`src/rtl/imem_pkg.sv`:
```
// Shared constants for the instruction-memory subsystem.
// Widths are reused by the memory model and the fetch unit. The state encoding is fixed so that
// other blocks and debug tooling can decode the raw state value.
package imem_pkg;

  localparam int unsigned IMEM_ADDR_W     = 64;
  localparam int unsigned IMEM_DATA_W     = 32;
  localparam int unsigned IMEM_DEPTH_LOG2 = 8;

  localparam logic [1:0] ST_BOOT  = 2'd0;
  localparam logic [1:0] ST_RUN   = 2'd1;
  localparam logic [1:0] ST_DRAIN = 2'd2;

  typedef enum logic [1:0] {
    StBoot  = ST_BOOT,
    StRun   = ST_RUN,
    StDrain = ST_DRAIN
  } imem_state_e;

endpackage

```
`src/rtl/imem_addr_check.sv`:
```
// Combinational address legality check for one requester.
// A byte address is bad if it is not half-word aligned or lies beyond the memory depth.
// Ports:
//   addr_i  byte address from a requester
//   bad_o   1 = address must not reach the memory
module imem_addr_check
  import imem_pkg::*;
#(
  parameter int unsigned ADDR_W     = IMEM_ADDR_W,
  parameter int unsigned DEPTH_LOG2 = IMEM_DEPTH_LOG2
) (
  input  logic [ADDR_W-1:0] addr_i,
  output logic              bad_o
);

  assign bad_o = addr_i[0] | (|addr_i[ADDR_W-1:DEPTH_LOG2+1]);

endmodule

```
`src/rtl/imem_access_ctrl.sv`:
```
// Shares the single-port instruction memory between the boot loader (writes) and the core fetch
// unit (reads). Holds the core in reset until the image is loaded, gives fetch fixed priority in
// RUN, and forces a loader grant after MAX_WAIT consecutive denied loader cycles.
// Ports:
//   clk, rst_n                      clock, async active-low reset
//   boot_mode_i                     level request to (re)enter BOOT
//   ld_req_i/ld_addr_i/ld_data_i/ld_last_i, ld_gnt_o   loader write channel
//   if_req_i/if_addr_i, if_gnt_o    fetch request channel
//   if_rdata_o/if_rvalid_o/if_err_o registered fetch response (one cycle after if_gnt_o)
//   mem_*                           single-port memory interface (read data is combinational)
//   core_run_o                      1 = core released from reset
//   load_count_o                    words written since entering BOOT (saturating)
module imem_access_ctrl
  import imem_pkg::*;
#(
  parameter int unsigned ADDR_W     = IMEM_ADDR_W,
  parameter int unsigned DATA_W     = IMEM_DATA_W,
  parameter int unsigned DEPTH_LOG2 = IMEM_DEPTH_LOG2,
  parameter int unsigned MAX_WAIT   = 8
) (
  input  logic              clk,
  input  logic              rst_n,
  input  logic              boot_mode_i,
  input  logic              ld_req_i,
  input  logic [ADDR_W-1:0] ld_addr_i,
  input  logic [DATA_W-1:0] ld_data_i,
  input  logic              ld_last_i,
  output logic              ld_gnt_o,
  input  logic              if_req_i,
  input  logic [ADDR_W-1:0] if_addr_i,
  output logic              if_gnt_o,
  output logic [DATA_W-1:0] if_rdata_o,
  output logic              if_rvalid_o,
  output logic              if_err_o,
  output logic [ADDR_W-1:0] mem_address_o,
  output logic [DATA_W-1:0] mem_write_data_o,
  output logic              mem_write_en_o,
  output logic              mem_read_en_o,
  input  logic [DATA_W-1:0] mem_read_data_i,
  output logic              core_run_o,
  output logic [15:0]       load_count_o
);

  localparam logic [7:0] MaxWait = 8'(MAX_WAIT);

  imem_state_e       state_q;
  logic              active_q;
  logic              if_rvalid_q;
  logic              if_err_q;
  logic [DATA_W-1:0] if_rdata_q;
  logic              core_run_q;
  logic [15:0]       load_count_q;
  logic [7:0]        wait_q;

  logic ld_bad;
  logic if_bad;
  logic force_grant;

  imem_addr_check #(
    .ADDR_W     (ADDR_W),
    .DEPTH_LOG2 (DEPTH_LOG2)
  ) u_ld_check (
    .addr_i (ld_addr_i),
    .bad_o  (ld_bad)
  );

  imem_addr_check #(
    .ADDR_W     (ADDR_W),
    .DEPTH_LOG2 (DEPTH_LOG2)
  ) u_if_check (
    .addr_i (if_addr_i),
    .bad_o  (if_bad)
  );

  assign force_grant = (wait_q == MaxWait);

  // Grants are combinational; nothing is granted until the first edge after reset release.
  always_comb begin
    ld_gnt_o = 1'b0;
    if_gnt_o = 1'b0;
    if (active_q) begin
      case (state_q)
        StBoot: ld_gnt_o = ld_req_i;
        StRun: begin
          // The cycle that sees boot_mode is the transition cycle: no grants.
          if (!boot_mode_i) begin
            if_gnt_o = if_req_i & ~force_grant;
            ld_gnt_o = ld_req_i & (~if_req_i | force_grant);
          end
        end
        default: ;
      endcase
    end
  end

  // Bad addresses are still granted (acknowledged) but never reach the memory.
  assign mem_write_en_o   = ld_gnt_o & ~ld_bad;
  assign mem_read_en_o    = if_gnt_o & ~if_bad;
  assign mem_address_o    = if_gnt_o ? if_addr_i : ld_addr_i;
  assign mem_write_data_o = ld_data_i;

  always_ff @(posedge clk or negedge rst_n) begin
    if (!rst_n) begin
      state_q      <= StBoot;
      active_q     <= 1'b0;
      if_rvalid_q  <= 1'b0;
      if_err_q     <= 1'b0;
      if_rdata_q   <= '0;
      core_run_q   <= 1'b0;
      load_count_q <= '0;
      wait_q       <= '0;
    end else begin
      active_q    <= 1'b1;
      if_rvalid_q <= if_gnt_o;
      if_err_q    <= if_gnt_o & if_bad;
      if (if_gnt_o) begin
        if_rdata_q <= if_bad ? '0 : mem_read_data_i;
      end

      case (state_q)
        StBoot: begin
          wait_q <= '0;
          if (mem_write_en_o && (load_count_q != 16'hFFFF)) begin
            load_count_q <= load_count_q + 16'd1;
          end
          if (ld_gnt_o && ld_last_i && !boot_mode_i) begin
            state_q    <= StRun;
            core_run_q <= 1'b1;
          end
        end
        StRun: begin
          if (ld_req_i && !ld_gnt_o) begin
            wait_q <= wait_q + 8'd1;
          end else begin
            wait_q <= '0;
          end
          if (boot_mode_i) begin
            state_q    <= StDrain;
            core_run_q <= 1'b0;
          end
        end
        StDrain: begin
          // One idle cycle lets the last fetch response retire before BOOT.
          state_q      <= StBoot;
          load_count_q <= '0;
          wait_q       <= '0;
        end
        default: state_q <= StBoot;
      endcase
    end
  end

  assign if_rvalid_o  = if_rvalid_q;
  assign if_err_o     = if_err_q;
  assign if_rdata_o   = if_rdata_q;
  assign core_run_o   = core_run_q;
  assign load_count_o = load_count_q;

endmodule

```
`config.mk`:
```
export PLATFORM = ihp-sg13g2
export DESIGN_NAME = imem_access_ctrl
export DESIGN_NICKNAME = d
export VERILOG_FILES = /design/src/rtl/imem_pkg.sv /design/src/rtl/imem_addr_check.sv /design/src/rtl/imem_access_ctrl.sv
export SDC_FILE = /design/constraint.sdc
export NUM_CORES = 1
export LEC_CHECK = 0
export ABC_CLOCK_PERIOD_IN_PS = 3300
export BUFFER_PORTS_ARGS = -buffer_cell sg13g2_buf_4
export CAP_MARGIN = 20
export CORE_ASPECT_RATIO = 0.8
export CORE_MARGIN = 20
export CORE_UTILIZATION = 45
export CTS_CLUSTER_SIZE = 5
export DETAILED_ROUTE_END_ITERATION = 8
export PLACE_DENSITY = 0.93
export SLEW_MARGIN = 10
export SYNTH_ARGS = -nofsm -noshare
export SYNTH_HDL_FRONTEND = slang
export SYNTH_HIERARCHICAL = 1
export SYNTH_SLANG_ARGS = --single-unit
```
`constraint.sdc`:
```
create_clock -name clk -period 3.3 [get_ports clk]
set_input_delay 0.33 -clock clk [delete_from_list [all_inputs] [get_ports clk]]
set_output_delay 0.33 -clock clk [all_outputs]
set_load 0.01 [all_outputs]
```
# --- Word level (Yosys, flattened, before mapping) ---
# Cells that the tools add are included.
word_totals:
  reg_bits: 62
  in_bits: 198
  output_inout_bits: 151
classes:
  n_addsub: 2
  eq_ne: 7
  mux: 18
  n_bitwise: 12
  reduce_logical: 16
ops:
  columns: ["op", "n"]
  rows:
  - ["55-bit OR reduction", 2]
  - ["64-bit 2-to-1 mux", 1]
  - ["32-bit 2-to-1 mux", 1]
  - ["16-bit case mux with 2 select lines", 1]
  - ["16-bit by 1-bit adder with 16-bit output, second input constant", 1]
  - ["16-bit 2-to-1 mux", 1]
  - ["16-bit != test, second input constant", 1]
  - ["8-bit case mux with 2 select lines", 1]
  - ["8-bit by 1-bit adder with 8-bit output, second input constant", 1]
  - ["8-bit by 4-bit equality test with 1-bit output, second input constant", 1]
  - ["8-bit 2-to-1 mux", 1]
  - ["1-bit 2-to-1 mux", 7]
  - ["2-bit != test, second input constant", 3]
  - ["2-bit nonzero test", 3]
  - ["1-bit AND", 5]
  - ["1-bit logical AND", 4]
  - ["2-bit 2-to-1 mux", 2]
  - ["1-bit NOT", 4]
  - ["1-bit case mux with 2 select lines", 2]
  - ["2-bit case mux with 2 select lines", 1]
  - ["2-bit AND reduction", 2]
  - ["1-bit OR", 3]
  - ["3-bit AND reduction", 1]
  - ["2-bit by 1-bit equality test with 1-bit output, second input constant", 1]
  - ["other kinds (4)", 5]

# --- Logic depth before layout (Yosys ltp) ---
# Gate-level depths: netlist of the first run.
depth:
  depth_word: 10
  ltp_mapped: 9
  depth_no_buf: 8

# --- By module ---
# Netlist of the first run, hierarchy kept.
by_module_without_submodules:
  columns: ["mod", "instances", "cells_per_inst", "area_per_inst_um2"]
  rows:
  - ["imem_access_ctrl", 1, 429, 7339.0]
  - ["imem_addr_check", 2, 19, 272.2]

# --- Least setup slack after synthesis of the first run ---
# No wires, ideal clock.
synth_path:
  path_type: "input to register"
  startpoint: "input ld_addr_i[57]"
  endpoint: "register load_count_q[11], in the netlist load_count_o[11]"
  setup_time_ps: 120
  arrival_ps: 1486
  setup_slack_ps: 1694
  stages: 9
  n_path_buf: 1
  path_cell_list: "nor4_2 nand4_1 or4_1 or2_1 nor4_2 buf_8 nand4_1 xor2_1 nor2_2"
synth_between:
  elab_chain_len: 7
synth_lines:
  columns: ["item", "line", "rtl"]
  rows:
  - ["start, declared", "imem_access_ctrl.sv:25", "input logic [ADDR_W-1:0] ld_addr_i,"]
  - ["55-bit OR reduction", "imem_addr_check.sv:16", "assign bad_o = addr_i[0] | (|addr_i[ADDR_W-1:DEPTH_LOG2+1]);"]
  - ["1-bit OR", "imem_addr_check.sv:16", null]
  - ["named net ld_bad", "imem_access_ctrl.sv:55", "logic ld_bad;"]
  - ["1-bit NOT", "imem_access_ctrl.sv:97", "assign mem_write_en_o = ld_gnt_o & ~ld_bad;"]
  - ["1-bit AND", "imem_access_ctrl.sv:97", null]
  - ["1-bit logical AND", "imem_access_ctrl.sv:123", "if (mem_write_en_o && (load_count_q != 16'hFFFF)) begin"]
  - ["2-bit != test (no source line)", null, null]
  - ["2-bit AND reduction (no source line)", null, null]
  - ["end signal, assigned", "imem_access_ctrl.sv:124", "load_count_q <= load_count_q + 16'd1;"]
  - ["end, declared", "imem_access_ctrl.sv:52", "logic [15:0] load_count_q;"]
# The timed path passes the listed nets, and every way through them passes these cells.
# A chain may end at the register's enable or synchronous reset.

# --- Worst setup path after layout of the first run ---
layout_path:
  startpoint: "register wait_q[0]"
  endpoint: "output mem_address_o[9]"
layout_between:
  elab_chain_len: 7
layout_lines:
  columns: ["item", "line", "rtl"]
  rows:
  - ["start, declared", "imem_access_ctrl.sv:53", "logic [7:0] wait_q;"]
  - ["start signal, assigned", "imem_access_ctrl.sv:133", "wait_q <= wait_q + 8'd1;"]
  - ["8-bit by 4-bit equality test with 1-bit output", "imem_access_ctrl.sv:75", "assign force_grant = (wait_q == MaxWait);"]
  - ["1-bit NOT", "imem_access_ctrl.sv:87", "if_gnt_o = if_req_i & ~force_grant;"]
  - ["1-bit AND", "imem_access_ctrl.sv:87", null]
  - ["1-bit 2-to-1 mux", "imem_access_ctrl.sv:86", "if (!boot_mode_i) begin"]
  - ["1-bit 2-to-1 mux", "imem_access_ctrl.sv:82", "case (state_q)"]
  - ["1-bit 2-to-1 mux", "imem_access_ctrl.sv:81", "if (active_q) begin"]
  - ["64-bit 2-to-1 mux", "imem_access_ctrl.sv:99", "assign mem_address_o = if_gnt_o ? if_addr_i : ld_addr_i;"]
  - ["end, declared", "imem_access_ctrl.sv:35", "output logic [ADDR_W-1:0] mem_address_o,"]
# No other way between the ends.

==> out/summary.md, run 1 <==
The die outline area was 29,800 um^2; the initial antenna violation count was 0. Of the total synthesized cell area, the portion taken by XOR and XNOR cells is 2.03%. Compared with the post-synthesis result, the final layout area differs by 54.2%.

Global routing consumed, over all layers together, 11.9% of the routing resources. Once layout is complete, the cells apart from fillers number 747. The detailed placer's ending HPWL is 23,100 um.

For the cell row count, the log shows 30. Counting every net in the synthesized netlist gives 665. Across the VDD grid, the largest voltage drop is 4.31 mV. Setup repair after global routing left no endpoint under its margin. For this run, the leading register cell type out of synthesis is sg13g2_dfrbpq_1.

The clock network burns 43.3% of the power. The logs give 443 MHz for the upper clock frequency limit and 4 for the H-tree level count. For this run, the register share of the synthesized area comes to 38.5%.

The critical path data required time came out at 2.97 ns. Cell area after synthesis: 7880 um^2. The width of the die was 188 um.

After layout, the minimum clock period comes to 2.26 ns. The filler cells instantiated in the layout total 697. The synthesized-area fraction occupied by ao, oa, aoi and oai cells came out at 7.41%. In this run, distinct cell masters in the synthesized netlist total 32.

The clock latency at the later pin of the worst-skew pair came out at 0.29 ns. Number of hold violations in the final report: 0. Detailed routing inserted a total of 4,327 vias. After layout, the worst path uses 68.4% of the clock period. Measured against its own limit, the worst slew margin works out to 78.5%. Number of port buffers: 284. The post-layout instance area was 12,200 um^2; the portion of total power attributed to sequential cells was 45.0%. The number of DRC violations after detailed routing is 0. The checks that failed: max-fanout violations. The synthesis-stage register bit count is 62. Internal power comes to 0.00192 W. After technology mapping, the gate count stands at 467. The worst setup path is captured at an output pin. Number of max-fanout violations in the final report: 1. The count of nets left with antenna violations once routing finished came out at 0. Max-cap violations in this run came to 0. The synthesized netlist devotes 24.8% of its cell area to simple gates. The vertical extent of the die works out to 158 um. After synthesis, the largest family of logic cells by area is simple AND/OR/NAND/NOR gates.

The flow inserted 0 tap cells. The power spent charging and discharging nets came out at 0.000370 W. The multi-input combinational cells in the finished layout cover a total of 3890 um^2. The number of antenna diodes in the final layout is 0. For the count of nets after finishing, the log shows 945. Total count of max-transition violations in the final report: 0.

Once the floorplan was initialized, standard cells occupied 47.2% of the core. The total setup violations reported at the end of the flow is 0, and the number of buffers added by the clock tree synthesis step is 17. The flow ran to the end, but the final reports show violations. Setup slack closes at 1.04 ns. In this run the static leakage power is 423 nW.

By area the synthesized netlist is led by sg13g2_dfrbpq_1 39%, sg13g2_mux2_1 15%, sg13g2_o21ai_1 4.8%. The post-place setup slack was 1.18 ns. Overall power consumption after layout is estimated at 0.00229 W. Across the routed clock network, the largest skew measured is 0.00824 ns. The top-area cell type share of the netlist area works out to 38.5%. TritonCTS built the clock tree.

For the pin with the worst max-slew slack, the measured transition is 0.540 ns. Across the whole layout, storage elements account for 3040 um^2. The tools report the initial detailed-routing violation count as 228.

The switching power as a share of total power was 16.2%; the detailed-route wire length was 26,300 um. After clock tree synthesis, the setup repair step added 0 buffers. Entering global routing, the biggest net connects 17 pins. The number of hold buffers added after cts came out at 0. The tightest min-delay check is of the in2reg type. 349 I/O pins were placed. The core footprint is 16,700 um^2. The via count of the first global-routing pass was 4,703; the final RePlAce weighted congestion was 0.743.

The critical path data arrival time is 1.93 ns. For the maximum clock insertion buffer count, the log shows 2. The total congestion overflow after global routing is 0, and the total instance count after detailed placement is 728. The cell sitting at the root of the clock tree is a sg13g2_buf_8. In this run the cell area measured after placement is 11,400 um^2. The post-cts gate resize count is 0, and the final total negative setup slack is 0 ns. The clock drives 62 sinks. After detailed routing, the average wire length per cell comes to 35.3 um. During synthesis, Yosys emitted a total of 5 warnings. Using the TritonRoute via totals, the vias-per-cell ratio works out to 5.79. Of the post-synthesis cell area, the part taken by muxes is 15.2%.

The critical path is of the reg2out type. STA classifies the critical path startpoint as a flop. The global-route wire length before repair is 38,000 um. Combinational cells account for 11.6% of the total power. The largest total area in the synthesized netlist belongs to sg13g2_dfrbpq_1. Cells with a size suffix above 1 make up 42.7% of the layout. The first TritonRoute pass finished after 7 iterations. The synthesized area per cell is 16.9 um^2, and the clock transition at the register clock pins on the worst setup and hold paths after CTS is 0.03 ns.

The power per cell area came out at 188 nW/um^2. The top fanout value on the critical path was 8.
per-layer routing:
| metal | part of all wire (%) | wire (um) | vias up | track usage, % |
|---|---|---|---|---|
| Metal4 | 1.3 | 353 | 0 | 0 |
| Metal2 | 48 | 12600 | 2006 | 27.5 |
| Metal5 | 0 | 0 | - | 0 |
| Metal1 | - | - | 2234 | - |
| Metal3 | 51 | 13300 | 87 | 20.8 |
power by group through the flow:
| stage | registers (W) | logic (W) | clock network, W |
|---|---|---|---|
| finish | 0.00103 | 0.000266 | 0.000992 |
| global route | 0.00103 | 0.000282 | 0.00104 |
| CTS | 0.00103 | 0.000266 | 0.00101 |
| detailed placement | 0.00104 | 0.000265 | 0 |
| global placement | 0.00104 | 0.000259 | 0 |
| floorplan | 0.00104 | 0.0000791 | 0 |
worst max-delay path, cell delays in order, from the launching register on:
cell and delay [ns]:
sg13g2_dfrbpq_1 0.25, sg13g2_nor2_1 0.07, sg13g2_nand4_1 0.07, sg13g2_nand4_1 0.47, sg13g2_buf_1 0.28, sg13g2_buf_1 0.21
sg13g2_mux2_1 0.19, sg13g2_buf_4 0.10
registers in the layout (all words and copies together) (netlist names):
register      flops
wait_q            8
load_count_o     16
active_q          1
state_q           2
if_err_o          1
if_rdata_o       32
core_run_o        1
if_rvalid_o       1
Yosys cell counts (5+ instances only):
| library cell | number |
|---|---|
| sg13g2_and4_1 | 5 |
| sg13g2_nand3_1 | 12 |
| sg13g2_buf_16 | 5 |
| sg13g2_o21ai_1 | 42 |
| sg13g2_nor2_1 | 18 |
| sg13g2_nor4_1 | 17 |
| sg13g2_dfrbpq_1 | 62 |
| sg13g2_mux2_1 | 66 |
| sg13g2_inv_1 | 7 |
| sg13g2_nand2_1 | 43 |
| sg13g2_nand2b_1 | 35 |
| sg13g2_nor4_2 | 14 |
| sg13g2_nand4_1 | 17 |
| sg13g2_and2_1 | 9 |
| sg13g2_xor2_1 | 9 |
| sg13g2_a22oi_1 | 6 |
| sg13g2_a21oi_1 | 8 |
| sg13g2_buf_8 | 14 |
| sg13g2_nor2b_1 | 9 |
| sg13g2_buf_1 | 41 |
path summary, 6_finish.rpt:
| kind | endpoint | depth (start not counted) | from | slack (ns) |
|---|---|---|---|---|
| worst max register to register | if_rdata_o[28] | 8 | wait_q[0] | 1.44 |
| min in group asynchronous | load_count_o[2] | 1 | rst_n | 0.23 |
| worst max-delay path | mem_address_o[9] | 7 | wait_q[0] | 1.04 |
| max in group asynchronous | if_rdata_o[30] | 4 | rst_n | 2.28 |
| worst min-delay path | if_rdata_o[6] | 3 | mem_read_data_i[6] | 0.22 |
| worst min register to register | if_rdata_o[3] | 2 | if_rdata_o[3] | 0.29 |
through the flow:
stage | utilization [%] | hold slack, ns
2_1_floorplan | - | 0.287
4_1_cts | 72.7 | 0.194
3_3_place_gp | 68.2 | 0.276
6_report | 72.7 | 0.217
5_1_grt | 72.7 | 0.199
3_5_place_dp | 68.2 | 0.279
cell usage in the layout, fill, tap and decap left out, types with 2 or more instances in the layout:
cell / instances
sg13g2_nor3_1: 4
sg13g2_xnor2_1: 2
sg13g2_nand3_1: 12
sg13g2_nand4_1: 17
sg13g2_buf_4: 284
sg13g2_nand2b_1: 35
sg13g2_or2_1: 4
sg13g2_dfrbpq_1: 62
sg13g2_o21ai_1: 42
sg13g2_and4_1: 5
sg13g2_a21o_1: 4
sg13g2_xor2_1: 9
sg13g2_inv_1: 9
sg13g2_nor4_1: 17
sg13g2_nand3b_1: 2
sg13g2_nand2_1: 43
sg13g2_mux2_1: 66
sg13g2_buf_1: 41
sg13g2_a22oi_1: 6
sg13g2_nor2b_1: 9
sg13g2_or4_1: 2
sg13g2_nor2_2: 3
sg13g2_nor2_1: 18
sg13g2_a21oi_1: 8
sg13g2_buf_16: 16
sg13g2_nor4_2: 14
sg13g2_and2_1: 9
cell families after synthesis:
family,after synthesis
multiplexers,66
other,1
XOR/XNOR,11
flip-flops,62
AO/OA/AOI/OAI,61
AND/OR/NAND/NOR,195
buffers and inverters,71
cell type report:
type	count	share of cell area [%]
Clock buffer	17	6.16
Clock inverter	2	0.0896
Inverter	7	0.313
Multi-Input combinational cell	333	32.0
Sequential cell	62	25.0
Tie cell	1	0.0597
Timing Repair Buffer	325	36.4
(Power assumes the default switching activity.)
==> run 2: changes to the inputs <==
ABC_AREA = 1   (was unset)
ABC_CLOCK_PERIOD_IN_PS = 2100   (was 3300)
CORE_UTILIZATION = 43   (was 45)
PLACE_DENSITY = 0.91   (was 0.93)
clock period = 2.1 ns   (was 3.3 ns; I/O delays follow)
==> out/summary.md, run 2 <==
The mean routed wirelength per cell was 32.2 um. The routed design uses 10,800 um of Metal3 wire. The run gives 17 as the number of buffers added by the clock tree synthesis step. The commonest non-fill, non-tap cell in the layout is sg13g2_buf_4. The diode insertion count for antenna repair was 0. Headroom to the max-slew limit came out at 90.1%. In the global route stage, Metal2 resource usage came out at 31.3%. The tightest hold margin is 0.0904 ns.

Net count after synthesis: 738. Summed over all layers, the routed wires come to 26,800 um. The upper clock frequency limit came out at 509 MHz. The top-area cell type share of the netlist area was 40.2%. Summed over all cells, the static leakage comes to 408 nW. Routability-driven placement finished with a final weighted congestion of 0.625. Layer carrying the most global-route usage: Metal2.

Synthesis inferred 62 register bits. Launching element type of the critical path: a flop. The H-tree was split into 4 levels. For this run, the detailed router's first-pass iteration total came to 4. The total I/O pin count is 349. The core region is 16,800 um^2.

The dominant cell type by area after synthesis is sg13g2_dfrbpq_1. For the largest net degree at the start of global routing, the log shows 17. The run gives 23 as the number of distinct library cells after synthesis. By area the synthesized netlist is led by sg13g2_dfrbpq_1 40%, sg13g2_mux2_1 15%, sg13g2_nand2_1 8.7%. For the critical path data arrival time, the log shows 1.76 ns. For this run the aggregate overflow at the end of global routing stands at 0. The total of warnings raised by yosys was 5; the max-capacitance violation count was 0.

Post-cts gate resize count: 0. The flip-flop count of the largest register after layout came out at 32. The worst hold path belongs to the class in2reg. Each instance of the synthesized netlist takes up on average 14.0 um^2.

The routed length on Metal2 is 15,000 um, and the share of the clock period used by the worst path after layout is 93.6%. The final total negative setup slack is 0 ns. The final reports fail on max-fanout violations. The predominant post-synthesis flop cell is sg13g2_dfrbpq_1.

Along the worst path, the maximum fanout reaches 8. Of the synthesized area, sequential elements account for 40.2%. The run gives 0 as the initial antenna violation count. Synthesized instance count: 540.

The maximum clock insertion buffer count came out at 2. The routed layout has 4,675 vias. At the end of the flow, the number of nets in the layout was 1,030. The post-layout minimum cycle time works out to 1.97 ns. In the layout the commonest cells are 285 x sg13g2_buf_4, 91 x sg13g2_nand2_1, 70 x sg13g2_inv_1. The via count of the first global-routing pass was 4,977. The clock drives 62 sinks. The count of nets left with antenna violations once routing finished came out at 0. Across the placement rows, the number of tap cells is 0. Clock latency on the worst-skew pair, taken at its later pin, is 0.28 ns.

The run finished, with violations left. The initial utilization of the core area, before any placement, comes to 45.1%. Critical path data required time: 1.89 ns. At the pin with the least slew margin, the transition time is 0.248 ns.

The run gives 0 as the number of hold violations in the final report. After detailed routing, the Metal4 layer carries 1060 um of wire. The initial detailed-routing violation count was 212; the post-detailed-route via-to-cell ratio was 5.62.

The count of buffers added on input and output ports is 284. The critical path in this run is classified as reg2out. On the final layout, the worst clock skew is 0.00507 ns. The share of final-layout standard cells stronger than drive strength 1 is 43.5%. The die covers 29,800 um^2. The run gives 20.2 mV as the peak ir drop on the vdd network.

The area growth from synthesis to layout is 63.4%. The power per cell area works out to 346 nW/um^2. The number of setup buffers added after CTS is 0.

In the global route stage, Metal4 resource usage came out at 0.653%. For the total routing resource utilization after global routing, the log shows 11.9%. The first global-routing pass estimated 39,400 um of wire. After clock tree synthesis, the flow added hold-fix buffers numbering 0.

Setup repair after global routing left no endpoint under its margin. In this run the clock root is driven by a sg13g2_buf_8. The commonest cells after synthesis are 91 x sg13g2_nand2_1, 68 x sg13g2_inv_1, 64 x sg13g2_mux2_1. Setup violations remaining at the end of the flow were counted as 0. In this run the core area contains 30 standard-cell rows.

The number of max-fanout violations in the final report is 1, and the vertical extent of the die is 159 um. The total count of max-transition violations in the final report was 0; the clock transition at the register clock pins on the worst setup and hold paths after CTS was 0.03 ns. The mapped netlist covers 7550 um^2. The logs give 17.5% for the Metal3 global-route usage and 0.00428 W for the overall power of the completed layout. After legalization and detailed placement, the total HPWL measured 23,600 um. TritonCTS built the clock tree. Once placement finished, the instance area stood at 11,600 um^2.

The die is 188 um wide. For this run, design rule violations remaining after detail routing come to 0. Once layout is done, the placed cells without fillers occupy 12,300 um^2. The worst setup path is captured at an output pin.

Among all cell types in the netlist, the one instantiated most often is sg13g2_nand2_1.
run 2: worst paths after layout:
| path | start | endpoint | slack (ns) | depth (start not counted) |
|---|---|---|---|---|
| setup / recovery | state_q[0] | mem_address_o[41] | 0.13 | 9 |
| hold / removal | mem_read_data_i[10] | if_rdata_o[10] | 0.09 | 3 |
| setup reg to reg | load_count_o[0] | load_count_o[10] | 0.32 | 11 |
| hold reg to reg | wait_q[2] | wait_q[2] | 0.30 | 2 |
| max in group asynchronous | rst_n | if_rdata_o[12] | 1.37 | 4 |
| min in group asynchronous | rst_n | load_count_o[3] | 0.15 | 1 |
run 2: cell families (layout without fill, tap and decap cells):
kind of cell	count (synthesis)	after routing	share of synthesized area (%)
AO/OA/AOI/OAI	43	43	5.16
XOR/XNOR	4	4	0.769
buffers and inverters	118	410	10.1
flip-flops	62	62	40.2
multiplexers	64	64	15.4
other	1	1	0.0961
AND/OR/NAND/NOR	248	248	28.2
run 2: layer usage:
layer | share of wire [%] | up-vias
Metal5 | 0 | -
Metal3 | 40 | 135
Metal1 | - | 2327
Metal4 | 4.0 | 0
Metal2 | 56 | 2213
run 2: critical path, stage by stage (launching register included):
cell             delay, ns
sg13g2_dfrbpq_1       0.22
sg13g2_inv_1          0.07
sg13g2_nor2_1         0.09
sg13g2_nand2_1        0.11
sg13g2_nor2b_1        0.08
sg13g2_nand2_1        0.23
sg13g2_buf_2          0.20
sg13g2_buf_1          0.20
sg13g2_mux2_1         0.19
sg13g2_buf_4          0.10
run 2: cell type report:
type                            instances  area, um^2
Clock buffer                           17         749
Fill cell                             723        4420
Inverter                               68         370
Tie cell                                1        7.26
Sequential cell                        62        3040
Timing Repair Buffer                  323        4420
Clock inverter                          2        10.9
Multi-Input combinational cell        359        3740
run 2: where the power goes:
part / switching, W / total [W] / internal, W
Combinational: 0.000312 / 0.000809 / 0.000497
Sequential: 0.0000749 / 0.00191 / 0.00184
Clock: 0.000415 / 0.00155 / 0.00114
run 2: stage by stage:
step                cells  setup WS [ns]  util, %
floorplan             540          0.528        -
global placement      813          0.494     69.1
detailed placement    813          0.370     69.1
CTS                   832          0.131     73.6
global route          832        0.00403     73.6
finish                832          0.134     73.6
==> run 3: changes to the inputs <==
ABC_AREA = unset   (was 1)
CORE_ASPECT_RATIO = unset   (was 0.8)
CORE_UTILIZATION = 44   (was 43)
PLACE_DENSITY = 0.92   (was 0.91)
==> out/summary.md, run 3 (synthesis gave the netlist of run 1 again) <==
The flow ran to the end, but the final reports show violations. The checks that failed: max-fanout violations. Across the VDD grid, the largest voltage drop is 4.67 mV. Setup violations remaining at the end of the flow were counted as 0. Setup repair after global routing left no endpoint under its margin. The clock skew was 0.00543 ns. For the worst setup path, the data required time is 1.89 ns. The share of total power dissipated in the clock network is 30.7%. Clock latency on the worst-skew pair, taken at its later pin, is 0.33 ns. Input and output buffers added on the ports amount to 284.

The via count of the first global-routing pass is 4,670, and the Metal2 usage in global routing is 28.9%. For the number of nets with antenna violations after detailed routing, the log shows 0. Net switching is 16.7% of the power. From left edge to right edge, the die measures 174 um.

The logs give 259 for the initial detailed-routing violation count and 860 um for the wire length on Metal4. The total count of max-transition violations in the final report is 0. Across the run, the number of max-cap violations was 0. Per report_power, the combinational group accounts for 14.4% of the total. The run gives 951 as the count of nets after finishing. The worst setup path is launched from a flop. The max-slew headroom at the worst pin is 84.7%, and the number of buffers added by the clock tree synthesis step is 17. Entering global routing, the biggest net connects 17 pins.

The cell sitting at the root of the clock tree is a sg13g2_buf_4. Category of the most critical setup path: reg2out. The power spent charging and discharging nets was 0.000492 W. The run gives 0 as the initial antenna violation count. The critical path buffer and inverter count is 4. Slowest library cell on the worst path: sg13g2_dfrbpq_1. Dividing the detail-routed wire length by the instance count gives 36.8 um.

The die covers 30,200 um^2. The detailed placer's ending HPWL was 24,800 um. The number of max-fanout violations in the final report came out at 1. The Metal4 demand-to-capacity share in global routing was 0.403%; the flip-flop count of the largest register after layout was 32.

In the layout the commonest cells are 287 x sg13g2_buf_4, 66 x sg13g2_mux2_1, 62 x sg13g2_dfrbpq_1. The startpoint identified for the worst hold timing path is mem_read_data_i[1]. Number of DRC violations after detailed routing: 0. In the finished design, the share of the clock period the worst path needs comes to 90.7%. During tapcell insertion the tool placed 0 well taps. Data on the critical path arrives at its endpoint at 1.69 ns. The startpoint identified for the worst register-to-register timing path is wait_q[4]. The first-pass detailed-route iteration total is 5, and the vertical extent of the die is 174 um. The number of clock sinks seen by CTS was 62; the routed length on Metal2 was 13,300 um. In the final layout, the share of cells above drive strength 1 is 44.0%. The clock passes through at most 2 buffers.

In this run the number of H-tree levels came out at 4. On the worst path, the slowest cell contributes a delay of 0.21 ns. Hold timing on the final database bottoms out at a slack of 0.0507 ns. The portion of total power attributed to sequential cells is 54.9%, and the global-route wire length before repair is 39,900 um. The region available for standard cell placement spans 17,100 um^2. The cell-internal power came out at 0.00245 W.

Of all nets on the critical path, the largest fanout is 7. After clock tree synthesis, the clock-pin slew on the worst setup and hold paths is 0.03 ns. Summed over all layers, the routed wires come to 27,700 um. The power per cell area was 247 nW/um^2; the number of vias after detailed routing was 4,547. STA classifies the critical path endpoint as an output pin. The signal on the critical path passes through nor4_2, nand4_1, nand4_1, buf_4, buf_2, buf_1, mux2_1, buf_4.

The logs give 0 for the number of hold violations in the final report and 13,600 um for the routed length on Metal3. The tools report the upper clock frequency limit as 525 MHz. For this design, the CTS-stage hold fixing added 0 buffers. The layer flagged by global routing as most heavily used is Metal2. Broken down by cell family, the worst path's largest delay share belongs to buffers and inverters. For the finished layout, the period the worst path requires is 1.90 ns. Dividing the detail-routed via count by the number of cells gives 6.04. The filler cells instantiated in the layout total 750. Once the floorplan was initialized, standard cells occupied 46.0% of the core. The tools report the worst setup path startpoint as wait_q[4]. The classification of the worst-slack hold path is in2reg. From synthesis to final layout, the design area changed by 51.2%.

The run gives 0.798 as the final RePlAce weighted congestion. Summed over all layers, the global routing overflow is 0. The total I/O pin count is 349.

The logs give 456 nW for the leakage power and 34 for the cell row count. At the pin with the least slew margin, the transition time is 0.383 ns. The run gives 20.7% as the Metal3 global-route usage.

TritonCTS built the clock tree. The tools report the diode insertion count for antenna repair as 0. After routing, the total negative slack on setup checks comes to 0 ns.

Commonest non-fill, non-tap cell in the layout: sg13g2_buf_4. The tools report the total routing resource utilization after global routing as 12.3%.
run 3: cell count changes in the layout (fill, tap and decap cells not counted), sizes merged, moves of 5 or more:
cell	change
a22oi	+6
and2	+9
and4	+5
buf	+8
inv	-61
nand2	-58
nand2b	+30
nand3	-8
nor2	-71
nor3	-5
nor4	+30
xor2	+8
run 3: layout make-up:
| class | instances | area [um^2] | area share, % |
|---|---|---|---|
| timing repair buffer | 331 | 4540 | 38.1 |
| clock buffer | 17 | 392 | 3.29 |
| sequential | 62 | 3040 | 25.5 |
| clock inverter | 2 | 10.9 | 0.0913 |
| multi-input combinational | 333 | 3890 | 32.7 |
| inverter | 7 | 38.1 | 0.320 |
| tie | 1 | 7.26 | 0.0609 |
run 3: metal layers:
| layer | vias to the layer above | part of all wire (%) |
|---|---|---|
| Metal1 | 2245 | - |
| Metal2 | 2151 | 48 |
| Metal3 | 151 | 49 |
| Metal4 | 0 | 3.1 |
| Metal5 | - | 0 |
run 3: power groups by stage:
stage | clock network [W] | registers (W) | logic, W
finish | 0.000902 | 0.00162 | 0.000424
floorplan | 0 | 0.00163 | 0.000124
detailed placement | 0 | 0.00163 | 0.000420
global placement | 0 | 0.00163 | 0.000410
global route | 0.000967 | 0.00162 | 0.000446
CTS | 0.000915 | 0.00162 | 0.000422
run 3: repair_timing:
action / 4_1_cts / 5_1_grt
resized for setup: 0 / 0
endpoints found under the setup margin: 0 / 25
setup buffers: 0 / 2
run 3: worst paths after layout:
| path | endpoint | slack (ns) | cells past startpoint |
|---|---|---|---|
| worst max-delay path | mem_address_o[3] | 0.20 | 8 |
| worst min-delay path | if_rdata_o[1] | 0.05 | 3 |
| worst max register to register | if_rdata_o[4] | 0.60 | 9 |
| worst min register to register | if_rdata_o[18] | 0.28 | 2 |
| max in group asynchronous | if_rdata_o[6] | 1.40 | 4 |
| min in group asynchronous | if_rdata_o[28] | 0.08 | 1 |
run 3: tightest hold or removal path: cells and delay by family:
family | cells | cell delay [ns]
and+or+nand+nor | 1 | 0.04
buffers and inverters | 1 | 0.06
AOI/OAI and AO/OA | 1 | 0.05
run 3: per-stage QoR:
step / power [W] / setup WS, ns / cell area, um^2 / std cells / util [%]
floorplan: 0.00176 / 0.614 / 7880 / 467 / -
finish: 0.00294 / 0.195 / 11900 / 753 / 69.5
detailed placement: 0.00205 / 0.0694 / 11500 / 732 / 67.0
global placement: 0.00204 / 0.114 / 11500 / 732 / 67.0
CTS: 0.00295 / 0.0649 / 11900 / 751 / 69.4
global route: 0.00303 / 0.105 / 11900 / 753 / 69.5
